$ cat src/rtl/alu_pkg.sv
// Shared types and constants for the ALU result capture path.
package alu_pkg;

    typedef enum logic [1:0] {IDLE, PRESS_CHK, HELD, REL_CHK} cap_state_t;

    localparam int FLAG_N = 3;
    localparam int FLAG_Z = 2;
    localparam int FLAG_C = 1;
    localparam int FLAG_V = 0;

    function automatic int digits_for(input int n);
        return (n + 3) / 4;
    endfunction

endpackage

$ cat src/rtl/key_debounce.sv
// Synchronizes and debounces an active-low pushbutton; press_pulse marks the
// edge on which a press is confirmed (PRESS_CHK -> HELD).
module key_debounce
    import alu_pkg::*;
#(
    parameter int DEB_CYCLES = 500000
) (
    input  logic clk,
    input  logic rst_n,
    input  logic key_n,
    output logic press_pulse
);

    localparam int CW = $clog2(DEB_CYCLES);
    localparam logic [CW-1:0] CNT_MAX = CW'(DEB_CYCLES - 1);

    logic [1:0]    sync_q, sync_d;
    cap_state_t    state_q, state_d;
    logic [CW-1:0] cnt_q, cnt_d;
    logic          k;

    assign k = ~sync_q[1];

    always_comb begin
        sync_d      = {sync_q[0], key_n};
        state_d     = state_q;
        cnt_d       = cnt_q;
        press_pulse = 1'b0;
        case (state_q)
            IDLE: begin
                if (k) begin
                    state_d = PRESS_CHK;
                    cnt_d   = '0;
                end
            end
            PRESS_CHK: begin
                if (!k) begin
                    state_d = IDLE;
                end else if (cnt_q == CNT_MAX) begin
                    // Decoded, not registered, so capture lands on this same edge.
                    state_d     = HELD;
                    press_pulse = 1'b1;
                end else begin
                    cnt_d = cnt_q + 1'b1;
                end
            end
            HELD: begin
                if (!k) begin
                    state_d = REL_CHK;
                    cnt_d   = '0;
                end
            end
            REL_CHK: begin
                if (k) begin
                    state_d = HELD;
                end else if (cnt_q == CNT_MAX) begin
                    state_d = IDLE;
                end else begin
                    cnt_d = cnt_q + 1'b1;
                end
            end
            default: state_d = IDLE;
        endcase
    end

    always_ff @(posedge clk) begin
        if (!rst_n) begin
            sync_q  <= 2'b11;
            state_q <= IDLE;
            cnt_q   <= '0;
        end else begin
            sync_q  <= sync_d;
            state_q <= state_d;
            cnt_q   <= cnt_d;
        end
    end

endmodule

$ cat src/rtl/alu_result_capture.sv
// Snapshots ALU result and flags on each debounced key press and holds them
// as per-digit nibbles for the hex display decoders.
module alu_result_capture
    import alu_pkg::*;
#(
    parameter int N          = 4,
    parameter int DEB_CYCLES = 500000,
    parameter int CNT_W      = 8,
    parameter int DIGITS     = (N + 3) / 4
) (
    input  logic                  clk,
    input  logic                  rst_n,
    input  logic [N-1:0]          result,
    input  logic [3:0]            flags,
    input  logic                  key_n,
    output logic [4*DIGITS-1:0]   hex_nibble,
    output logic [DIGITS-1:0]     blank,
    output logic [3:0]            flags_q,
    output logic                  valid,
    output logic                  cap_pulse,
    output logic [CNT_W-1:0]      cap_count
);

    logic press;

    key_debounce #(.DEB_CYCLES(DEB_CYCLES)) u_deb (
        .clk        (clk),
        .rst_n      (rst_n),
        .key_n      (key_n),
        .press_pulse(press)
    );

    logic [4*DIGITS-1:0] hex_q, hex_d;
    logic [3:0]          flag_cap_q, flag_cap_d;
    logic [DIGITS-1:0]   blank_q, blank_d;
    logic                valid_q, valid_d;
    logic                pulse_q, pulse_d;
    logic [CNT_W-1:0]    count_q, count_d;

    always_comb begin
        hex_d      = hex_q;
        flag_cap_d = flag_cap_q;
        blank_d    = blank_q;
        valid_d    = valid_q;
        pulse_d    = 1'b0;
        count_d    = count_q;
        if (press) begin
            // Zero-extend so unused bits of the top digit read as 0.
            hex_d          = '0;
            hex_d[N-1:0]   = result;
            flag_cap_d     = flags;
            blank_d        = '0;
            valid_d        = 1'b1;
            pulse_d        = 1'b1;
            count_d        = count_q + 1'b1;
        end
    end

    always_ff @(posedge clk) begin
        if (!rst_n) begin
            hex_q      <= '0;
            flag_cap_q <= '0;
            blank_q    <= '1;
            valid_q    <= 1'b0;
            pulse_q    <= 1'b0;
            count_q    <= '0;
        end else begin
            hex_q      <= hex_d;
            flag_cap_q <= flag_cap_d;
            blank_q    <= blank_d;
            valid_q    <= valid_d;
            pulse_q    <= pulse_d;
            count_q    <= count_d;
        end
    end

    assign hex_nibble = hex_q;
    assign flags_q    = flag_cap_q;
    assign blank      = blank_q;
    assign valid      = valid_q;
    assign cap_pulse  = pulse_q;
    assign cap_count  = count_q;

endmodule

$ cat config.mk
export PLATFORM = asap7
export DESIGN_NAME = alu_result_capture
export DESIGN_NICKNAME = d
export VERILOG_FILES = /design/src/rtl/alu_pkg.sv /design/src/rtl/key_debounce.sv /design/src/rtl/alu_result_capture.sv
export SDC_FILE = /design/constraint.sdc
export NUM_CORES = 1
export LEC_CHECK = 0
export BUFFER_PORTS_ARGS = -buffer_cell BUFx3_ASAP7_75t_R
export CORE_MARGIN = 1
export CORE_UTILIZATION = 44
export CORNER = BC
export CTS_CLUSTER_DIAMETER = 8
export CTS_CLUSTER_SIZE = 24
export DETAILED_ROUTE_END_ITERATION = 16
export HOLD_SLACK_MARGIN = 3.0
export PLACE_DENSITY = 0.76
export SYNTH_ARGS = -nofsm -noshare
export SYNTH_HDL_FRONTEND = slang
export SYNTH_SLANG_ARGS = --single-unit
$ cat constraint.sdc
# times in ps, capacitances in fF
create_clock -name clk -period 214 [get_ports clk]
set_clock_uncertainty 15 [all_clocks]
set_input_delay 10.7 -clock clk [delete_from_list [all_inputs] [get_ports clk]]
set_output_delay 10.7 -clock clk [all_outputs]
set_load 1 [all_outputs]
$ cat asap7_excerpts/config.mk
# From asap7/config.mk (excerpt)
# A value set with ?= is a default, which the design's own settings replace.
export DONT_USE_CELLS          = *x1p*_ASAP7* *xp*_ASAP7*
export DONT_USE_CELLS          += SDF* ICG*
export MIN_ROUTING_LAYER       ?= M2
export MIN_CLK_ROUTING_LAYER   ?= M4
export MAX_ROUTING_LAYER       ?= M7
$ cat asap7_excerpts/tech.lef
# From asap7/lef/asap7_tech_1x_201209.lef (excerpt)
LAYER M2
  TYPE ROUTING ;
  DIRECTION HORIZONTAL ;
  WIDTH 0.018 ;
  PITCH 0.045 0.036 ;
END M2
LAYER M3
  TYPE ROUTING ;
  DIRECTION VERTICAL ;
  PITCH 0.036 ;
  WIDTH 0.018 ;
END M3
LAYER M4
  TYPE ROUTING ;
  DIRECTION HORIZONTAL ;
  PITCH 0.048 ;
  WIDTH 0.024 ;
END M4
LAYER M5
  TYPE ROUTING ;
  DIRECTION VERTICAL ;
  PITCH 0.048 ;
  WIDTH 0.024 ;
END M5
LAYER M6
  TYPE ROUTING ;
  DIRECTION HORIZONTAL ;
  PITCH 0.064 ;
  WIDTH 0.032 ;
END M6
LAYER M7
  TYPE ROUTING ;
  DIRECTION VERTICAL ;
  PITCH 0.064 ;
  WIDTH 0.032 ;
  TYPE ROUTING ;
  DIRECTION VERTICAL ;
END M7
# From asap7/lef/asap7sc7p5t_28_R_1x_220121a.lef (excerpt)
SITE asap7sc7p5t
  CLASS CORE ;
  SIZE 0.054 BY 0.270 ;
END asap7sc7p5t
$ cat asap7_excerpts/setRC.tcl
# From asap7/setRC.tcl (excerpt)
# Resistance in kohm and capacitance in fF, per um of wire. Final timing uses extracted values instead.
set_layer_rc -layer M2 -resistance 4.62311E-02 -capacitance 1.84542E-01
set_layer_rc -layer M3 -resistance 3.63251E-02 -capacitance 1.53955E-01
set_layer_rc -layer M4 -resistance 2.03083E-02 -capacitance 1.89434E-01
set_layer_rc -layer M5 -resistance 1.93005E-02 -capacitance 1.71593E-01
set_layer_rc -layer M6 -resistance 1.18619E-02 -capacitance 1.76146E-01
set_layer_rc -layer M7 -resistance 1.25311E-02 -capacitance 1.47030E-01
set_wire_rc -signal -resistance 3.23151E-02 -capacitance 1.73323E-01
set_wire_rc -clock -resistance 5.13971E-02 -capacitance 1.44549E-01
$ cat asap7_excerpts/cells.lib
/* An excerpt, not the whole library; the values are those that the flow read. It holds, for a
   selection of cell families, the type with the most total area after synthesis. It also covers
   part of the worst setup path after synthesis. Some of that path's arcs have their delay table,
   with only the index points near the path's slews and loads. The other tables are samples, cut to
   their first index points. All files have the units and conditions of the first. Other cells,
   attributes and tables are omitted. */
/* asap7/lib/NLDM/asap7sc7p5t_AO_RVT_FF_nldm_211120.lib.gz */
library (asap7sc7p5t_AO_RVT_FF_nldm_211120) {
  delay_model : table_lookup;
  capacitive_load_unit (1,ff);
  leakage_power_unit : "1pW";
  time_unit : "1ps";
  voltage_unit : "1V";
  nom_temperature : 0;
  nom_voltage : 0.77;
  operating_conditions (PVT_0P77V_0C) {
    process : 1;
    temperature : 0;
    voltage : 0.77;
  }
  cell (AO21x1_ASAP7_75t_R) {
    area : 0.08748;
    leakage_power () {
      value : 82.0151;
    }
    pin (Y) {
      direction : output;
      function : "(A1 * A2) + (B)";
      max_capacitance : 46.08;
    }
    pin (A1) {
      direction : input;
      capacitance : 0.620008;
      rise_capacitance : 0.620008;
      fall_capacitance : 0.611597;
    }
    pin (A2) {
      direction : input;
      capacitance : 0.634173;
      rise_capacitance : 0.634173;
      fall_capacitance : 0.634001;
    }
    pin (B) {
      direction : input;
      capacitance : 0.634463;
      rise_capacitance : 0.626818;
      fall_capacitance : 0.634463;
    }
  }
}
/* asap7/lib/NLDM/asap7sc7p5t_INVBUF_RVT_FF_nldm_220122.lib.gz */
library (asap7sc7p5t_INVBUF_RVT_FF_nldm_211120) {
  lu_table_template (delay_template_7x7_x1) {
    variable_1 : input_net_transition;
    variable_2 : total_output_net_capacitance;
  }
  power_lut_template (power_template_7x7_x1) {
    variable_1 : input_transition_time;
    variable_2 : total_output_net_capacitance;
  }
  cell (BUFx6f_ASAP7_75t_R) {
    area : 0.1458;
    pin (Y) {
      direction : output;
      function : "A";
      max_capacitance : 184.32;
      timing () {
        related_pin : "A";
        timing_sense : positive_unate;
        timing_type : combinational;
        cell_rise (delay_template_7x7_x1) {
          index_1 ("10, 20, 40");
          index_2 ("2.88, 5.76, 11.52, 23.04");
          values ( \
            "12.7552, 14.4453, 17.3573, 22.7503", \
            "15.2904, 17.0001, 19.9247, 25.3504", \
            "18.7636, 20.5212, 23.5191, 28.9429" \
          );
        }
      }
    }
    pin (A) {
      direction : input;
      capacitance : 1.33316;
      rise_capacitance : 1.33316;
      fall_capacitance : 1.32962;
    }
  }
  cell (INVx1_ASAP7_75t_R) {
    area : 0.04374;
    leakage_power () {
      value : 32.6162;
    }
    pin (Y) {
      direction : output;
      function : "!A";
      max_capacitance : 46.08;
      internal_power () {
        related_pin : "A";
        rise_power (power_template_7x7_x1) {
          index_1 ("5, 10, 20");
          index_2 ("0.72, 1.44, 2.88");
          values ( \
            "0.156114, 0.160783, 0.164614", \
            "0.150311, 0.153121, 0.155965", \
            "0.152338, 0.153436, 0.154352" \
          );
        }
      }
    }
    pin (A) {
      direction : input;
      capacitance : 0.683716;
      rise_capacitance : 0.683678;
      fall_capacitance : 0.683716;
    }
  }
}
/* asap7/lib/NLDM/asap7sc7p5t_OA_RVT_FF_nldm_211120.lib.gz */
library (asap7sc7p5t_OA_RVT_FF_nldm_211120) {
  cell (OA21x2_ASAP7_75t_R) {
    area : 0.10206;
    leakage_power () {
      value : 118.393;
    }
    pin (Y) {
      direction : output;
      function : "(A1 * B) + (A2 * B)";
      max_capacitance : 92.16;
    }
    pin (A1) {
      direction : input;
      capacitance : 0.618357;
      rise_capacitance : 0.61012;
      fall_capacitance : 0.618357;
    }
    pin (A2) {
      direction : input;
      capacitance : 0.64849;
      rise_capacitance : 0.64849;
      fall_capacitance : 0.648421;
    }
    pin (B) {
      direction : input;
      capacitance : 0.636321;
      rise_capacitance : 0.636321;
      fall_capacitance : 0.629252;
    }
  }
}
/* asap7/lib/NLDM/asap7sc7p5t_SIMPLE_RVT_FF_nldm_211120.lib.gz */
library (asap7sc7p5t_SIMPLE_RVT_FF_nldm_250407) {
  lu_table_template (delay_template_7x7) {
    variable_1 : input_net_transition;
    variable_2 : total_output_net_capacitance;
  }
  cell (AND2x4_ASAP7_75t_R) {
    area : 0.1458;
    pin (Y) {
      direction : output;
      function : "(A * B)";
      max_capacitance : 184.32;
      timing () {
        related_pin : "B";
        timing_sense : positive_unate;
        timing_type : combinational;
        cell_rise (delay_template_7x7) {
          index_1 ("5, 10, 20");
          index_2 ("2.88, 5.76");
          values ( \
            "14.0492, 16.5452", \
            "15.5063, 17.9984", \
            "18.0845, 20.5913" \
          );
        }
      }
    }
    pin (A) {
      direction : input;
      capacitance : 1.12829;
      rise_capacitance : 1.12829;
      fall_capacitance : 1.10568;
    }
    pin (B) {
      direction : input;
      capacitance : 1.0873;
      rise_capacitance : 1.08537;
      fall_capacitance : 1.0873;
    }
  }
  cell (AND4x1_ASAP7_75t_R) {
    area : 0.10206;
    pin (Y) {
      direction : output;
      function : "(A * B * C * D)";
      max_capacitance : 46.08;
      timing () {
        related_pin : "B";
        timing_sense : positive_unate;
        timing_type : combinational;
        cell_rise (delay_template_7x7) {
          index_1 ("5, 10, 20, 40");
          index_2 ("0.72, 1.44, 2.88");
          values ( \
            "20.3351, 23.2283, 28.0631", \
            "21.2481, 24.134, 28.9659", \
            "23.2168, 26.0965, 30.9288", \
            "26.3191, 29.2817, 34.2178" \
          );
        }
      }
    }
    pin (A) {
      direction : input;
      capacitance : 0.65759;
      rise_capacitance : 0.656388;
      fall_capacitance : 0.65759;
    }
    pin (B) {
      direction : input;
      capacitance : 0.613859;
      rise_capacitance : 0.613859;
      fall_capacitance : 0.603316;
    }
    pin (C) {
      direction : input;
      capacitance : 0.612111;
      rise_capacitance : 0.612111;
      fall_capacitance : 0.600632;
    }
    pin (D) {
      direction : input;
      capacitance : 0.630056;
      rise_capacitance : 0.630056;
      fall_capacitance : 0.617848;
    }
  }
  cell (AND5x2_ASAP7_75t_R) {
    area : 0.2916;
    pin (Y) {
      direction : output;
      function : "(A * B * C * D * E)";
      max_capacitance : 368.64;
      timing () {
        related_pin : "D";
        timing_sense : positive_unate;
        timing_type : combinational;
        cell_rise (delay_template_7x7) {
          index_1 ("5, 10, 20");
          index_2 ("5.76, 11.52");
          values ( \
            "35.7028, 44.7814", \
            "36.7205, 45.7916", \
            "38.3119, 47.3859" \
          );
        }
      }
    }
    pin (A) {
      direction : input;
      capacitance : 1.08663;
      rise_capacitance : 1.08328;
      fall_capacitance : 1.08663;
    }
    pin (B) {
      direction : input;
      capacitance : 1.0386;
      rise_capacitance : 1.0386;
      fall_capacitance : 1.00759;
    }
    pin (C) {
      direction : input;
      capacitance : 1.07039;
      rise_capacitance : 1.07039;
      fall_capacitance : 1.03911;
    }
    pin (D) {
      direction : input;
      capacitance : 1.03709;
      rise_capacitance : 1.03709;
      fall_capacitance : 1.00225;
    }
    pin (E) {
      direction : input;
      capacitance : 1.02537;
      rise_capacitance : 1.02537;
      fall_capacitance : 0.990492;
    }
  }
  cell (XNOR2x2_ASAP7_75t_R) {
    area : 0.16038;
    pin (Y) {
      direction : output;
      function : "(A * B) + (!A * !B)";
      max_capacitance : 92.16;
      timing () {
        related_pin : "B";
        timing_sense : non_unate;
        timing_type : combinational;
        cell_rise (delay_template_7x7) {
          index_1 ("5, 10, 20");
          index_2 ("1.44, 2.88");
          values ( \
            "20.2804, 22.5535", \
            "21.748, 24.0141", \
            "24.3823, 26.647" \
          );
        }
      }
    }
    pin (A) {
      direction : input;
      capacitance : 1.08224;
      rise_capacitance : 1.07583;
      fall_capacitance : 1.08224;
    }
    pin (B) {
      direction : input;
      capacitance : 1.01434;
      rise_capacitance : 1.01434;
      fall_capacitance : 0.918217;
    }
  }
}
/* asap7/lib/NLDM/asap7sc7p5t_SEQ_RVT_FF_nldm_220123.lib */
library (asap7sc7p5t_SEQ_RVT_FF_nldm_220123) {
  lu_table_template (delay_template_7x7) {
    variable_1 : input_net_transition;
    variable_2 : total_output_net_capacitance;
  }
  power_lut_template (passive_power_template_7x1) {
    variable_1 : input_transition_time;
  }
  cell (DFFHQNx1_ASAP7_75t_R) {
    area : 0.2916;
    leakage_power () {
      value : 150.698;
    }
    pin (QN) {
      direction : output;
      function : "IQN";
      max_capacitance : 46.08;
      timing () {
        related_pin : "CLK";
        timing_sense : non_unate;
        timing_type : rising_edge;
        cell_rise (delay_template_7x7) {
          index_1 ("5, 10, 20");
          index_2 ("2.88, 5.76");
          values ( \
            "42.5329, 51.6495", \
            "44.0722, 53.2093", \
            "46.6707, 55.7888" \
          );
        }
      }
    }
    pin (CLK) {
      direction : input;
      capacitance : 0.52201;
      rise_capacitance : 0.517449;
      fall_capacitance : 0.52201;
      internal_power () {
        when : "(!D * !QN)";
        fall_power (passive_power_template_7x1) {
          index_1 ("5, 10");
          values ( \
            "0.729938, 0.724046" \
          );
        }
      }
    }
    pin (D) {
      direction : input;
      capacitance : 0.62135;
      rise_capacitance : 0.62135;
      fall_capacitance : 0.619256;
    }
    ff (IQN,IQNN) {
      clocked_on : "CLK";
      next_state : "!D";
    }
  }
}
**The excerpt's cells in the synthesized netlist**

Cells by type:

| cell type | number | area (µm²) |
|---|---|---|
| DFFHQNx1 | 42 | 12.247 |
| INVx1 | 38 | 1.662 |
| OA21x2 | 16 | 1.633 |
| AO21x1 | 16 | 1.400 |
| XNOR2x2 | 5 | 0.802 |
| AND4x1 | 6 | 0.612 |
| AND5x2 | 2 | 0.583 |
| BUFx6f | 2 | 0.292 |
| AND2x4 | 1 | 0.146 |
| other types (21) | 109 | 10.789 |
| all cells | 237 | 30.166 |

**Slew, load and delay along the worst setup path after synthesis**

OpenSTA, ideal clock, no wires.

- Path type: register to register
- Clock arrival at the launching flip-flop: 0.0 ps

Arcs:

| cell type | pins | transitions | input slew (ps) | fanout | load (fF) | arc delay (ps) |
|---|---|---|---|---|---|---|
| DFFHQNx1 | CLK to QN | rise to rise | 0.0 | 7 | 5.13 | 48.1 |
| AND4x1 | B to Y | rise to rise | 38.5 | 1 | 1.03 | 27.3 |
| AND5x2 | E to Y | rise to rise | 12.8 | 3 | 3.00 | 32.7 |
| AND5x2 | D to Y | rise to rise | 16.9 | 2 | 2.03 | 31.9 |
| BUFx6f | A to Y | rise to rise | 14.5 | 10 | 5.96 | 15.7 |
| AND4x1 | B to Y | rise to rise | 9.5 | 1 | 1.01 | 22.3 |
| XNOR2x2 | B to Y | rise to rise | 12.3 | 1 | 1.09 | 21.8 |
| AND2x4 | B to Y | rise to rise | 8.0 | 1 | 0.62 | 13.0 |

- Arrival: 212.9 ps
- Data required time: 184.1 ps
- Slack: -28.8 ps

==> impl_metrics.csv <==
group,metric,value,unit
detailed_routing,m2_length,238,um
global_route,grt_max_degree,23,
sta,holdWs,8.13,ps
sta,fmax,4650,MHz
setup_path,path_cells,"AND4x1 > AND5x2 > AND5x2 > AND4x1 > XNOR2x2 > AND2x4",
sta,rsz0062_at_grt,"yes",
detailed_routing,firstDrtPassIters,4,
yosys,synth_seq_cells,42,
floorplanning,start_util,45.4,%
setup_path,cp.arrival,233,ps
detailed_routing,drt-vias-per-instance,6.14,
global_route,grt_util_m2,15.0,%
setup_path,worstSetupEndpointType,"flip-flop",
clock_tree,clk_latency,39,ps
detailed_routing,routed-wl-m4,43,um
setup_path,crit_path_start_kind,"flip-flop",
clock_tree,cts_buffers,5,
sta,maxSlewViolCount,0,
power,p_per_area,12600,nW/um2
floorplanning,dieWidth,10.3,um
global_route,use_m4,1.83,%
power,p_leak,30.5,nW
setup_path,crit_type,"reg -> reg",
min_path,hold_class,"in -> reg",
setup_path,worst_ep_required_time,232,ps
clock_tree,clk_pin_slew,29,ps
detailed_routing,wl_m3,294,um
detailed_routing,antenna_left,0,
clock_tree,htree_levels,2,
global_route,grtUsageTotal,6.65,%
sta,setup_viol,1,
global_route,busiest_layer,"M2",
final_layout,syn_to_final_growth,36.9,%
yosys,synth_seq_area_share,40.6,%
floorplanning,die_h,10.3,um
global_route,grt_use_m3,13.8,%
final_layout,layout_commonest_cell,"BUFx3",
detailed_routing,drc,0,
placed_design,dpl.hpwl,408,um
detailed_routing,via_count,2431,
final_layout,design_area,41.3,um2
min_path,whs_path_depth,5,
yosys,netlist-cell-type-count,30,
setup_path,crit_family,"simple AND/OR/NAND/NOR gates",
clock_tree,ctsRootBufferMaster,"BUFx2",
setup_path,cp.depth,6,
setup_path,cp.buffers_inverters,0,
final_layout,multiInputGateArea,16.2,um2
global_route,grt_first_pass_wirelength,957,um
global_route,first_global_vias,2294,
final_layout,fin_nets,347,
sta,fin_ws,-0.874,ps
placed_design,dpl.cell_count,350,
sta,tightest_slew,55.5,ps
yosys,avgSynthCellArea,0.127,um2
min_path,worstHoldStart,"result[3]",
power,irDropWorstVdd,2.86,mV
setup_path,reg2reg_depth,6,
final_layout,regArea,12.3,um2
run_status,violations,"negative setup slack",
global_route,gr-total-overflow,0,
placed_design,postPlaceCellArea,36.8,um2
detailed_routing,drt_iter0_drc,19,
power,total_power,0.522,mW
floorplanning,core,66.5,um2
final_layout,fin_util,62.1,%
sta,fin_crit,215,ps
final_layout,fillers,327,
floorplanning,boundaryPins,30,
yosys,yosys_warnings,1,
setup_path,r2r-end,"cap_count[7]",
final_layout,n_antenna_cell,0,
flow_run,maxCapViolations,0,
detailed_routing,routed_wl,587,um
floorplanning,dieArea,106,um2
sta,relSlewSlack,82.6,%
yosys,netlist_area,30.2,um2
floorplanning,floorplan.rows,30,
run_status,status,"complete, but fails checks",
yosys,syn_inst,237,
placed_design,port_buffers,29,
sta,fin_crit_sh,100,%
final_layout,final_layout_size_suffix_gt1_share,53.9,%
clock_tree,cts_sinks,42,
setup_path,critPathSlowestCell,"DFFHQNx2",
placed_design,place_congestion,0.509,
min_path,hold_end,"hex_nibble[3]",
setup_path,crit_fanout,8,
setup_path,reg2reg_slack,-0.9,ps
detailed_routing,wl_per_cell,1.48,um
yosys,synth_nets,248,
final_layout,layout_common_cells,"66 x BUFx3, 41 x DFFHQNx1, 38 x INVx1",
setup_path,r2r-start,"u_deb.cnt_q[11]",
clock_tree,cts_tree,"built",
sta,hold_viol_final,0,
setup_path,slowest_delay,45,ps
clock_tree,cts_max_path_buffers,2,
final_layout,fin_cells,396,
==> area by class of cell <==
cell class	count	share of cell area [%]
clock buffers	7	2.01
inverters	38	4.03
multi-input cells	148	39.3
flip-flops and latches	42	29.7
well taps	60	4.24
repair buffers	101	20.7
==> repair_timing <==
action	4_1_cts	5_1_grt
hold buffers	32	0
setup endpoints to repair	12	18
resized for setup	3	4
cloned	0	2
setup buffers	0	5
pin swaps	6	5
endpoints found under the hold margin	16	0
==> stage by stage <==
step                      setup TNS, ps  setup WS, ps
final                            -0.874        -0.874
after global routing              -17.7         -4.19
after CTS                         -3.18         -1.50
after detailed placement          -40.2         -6.09
after global placement            -21.2         -4.38
after floorplan                    -206         -16.8
==> worst reg2reg max path, delay by kind of cell (launching register included) <==
| kind | cells | stage delay (ps) |
|---|---|---|
| and+or+nand+nor | 5 | 127 |
| DFF | 1 | 45 |
| xor gates and xnor gates | 1 | 22 |
==> cells in the mapped netlist, drive strengths merged <==
cell type	instances	area, um2
AO32	1	0.117
AND4	6	0.612
BUF	11	1.04
AND3	13	1.14
OR5	1	0.117
OA211	12	1.40
NAND3	1	0.160
AND5	5	0.933
OR4	4	0.408
XNOR2	5	0.802
OAI21	7	0.816
AO21	16	1.40
XOR2	1	0.160
DFFHQN	42	12.2
AOI21	3	0.350
INV	38	1.66
NOR3	1	0.160
OR3	10	0.875
OA21	16	1.63
OA22	1	0.146
OR2	12	1.05
NOR2	9	0.787
AO221	3	0.437
AND2	15	1.37
NAND2	4	0.350
==> cell families after synthesis <==
group	synth area share, %
xor+xnor	3.19
flops	40.6
compound gates	20.9
simple gates	26.4
buf+inv	8.94
==> worst max-delay path by stage <==
stage / from / to / slack [ps]
2_1_floorplan: u_deb.cnt_q[7] / cap_count[7] / -17
3_3_place_gp: u_deb.cnt_q[11] / u_deb.cnt_q[9] / -4
3_5_place_dp: u_deb.cnt_q[0] / cap_count[3] / -6
4_1_cts: u_deb.cnt_q[0] / u_deb.cnt_q[9] / -1
5_1_grt: u_deb.cnt_q[11] / cap_count[7] / -4
6_report: u_deb.cnt_q[11] / cap_count[7] / -0.9
==> power by group <==
part           switching (mW)  internal (mW)  total [mW]  leakage [nW]
Combinational          0.0149         0.0219      0.0367          23.0
Clock                  0.0953         0.0950       0.190         0.674
Sequential           0.000609          0.294       0.295          6.88
==> registers in the layout (all words and copies together) (netlist names) <==
signal,flops
u_deb.cnt_q,19
flags_q,4
valid,1
cap_pulse,1
blank,1
cap_count,8
u_deb.sync_q,2
hex_nibble,4
u_deb.state_q,2
==> metal layers <==
layer / part of all wire, % / vias up
M7: 0 / -
M6: 0 / 0
M5: 1.9 / 0
M4: 7.3 / 14
M3: 50 / 113
M2: 41 / 1301
M1: - / 1003
No activity file was read; power rests on OpenSTA's default activity.
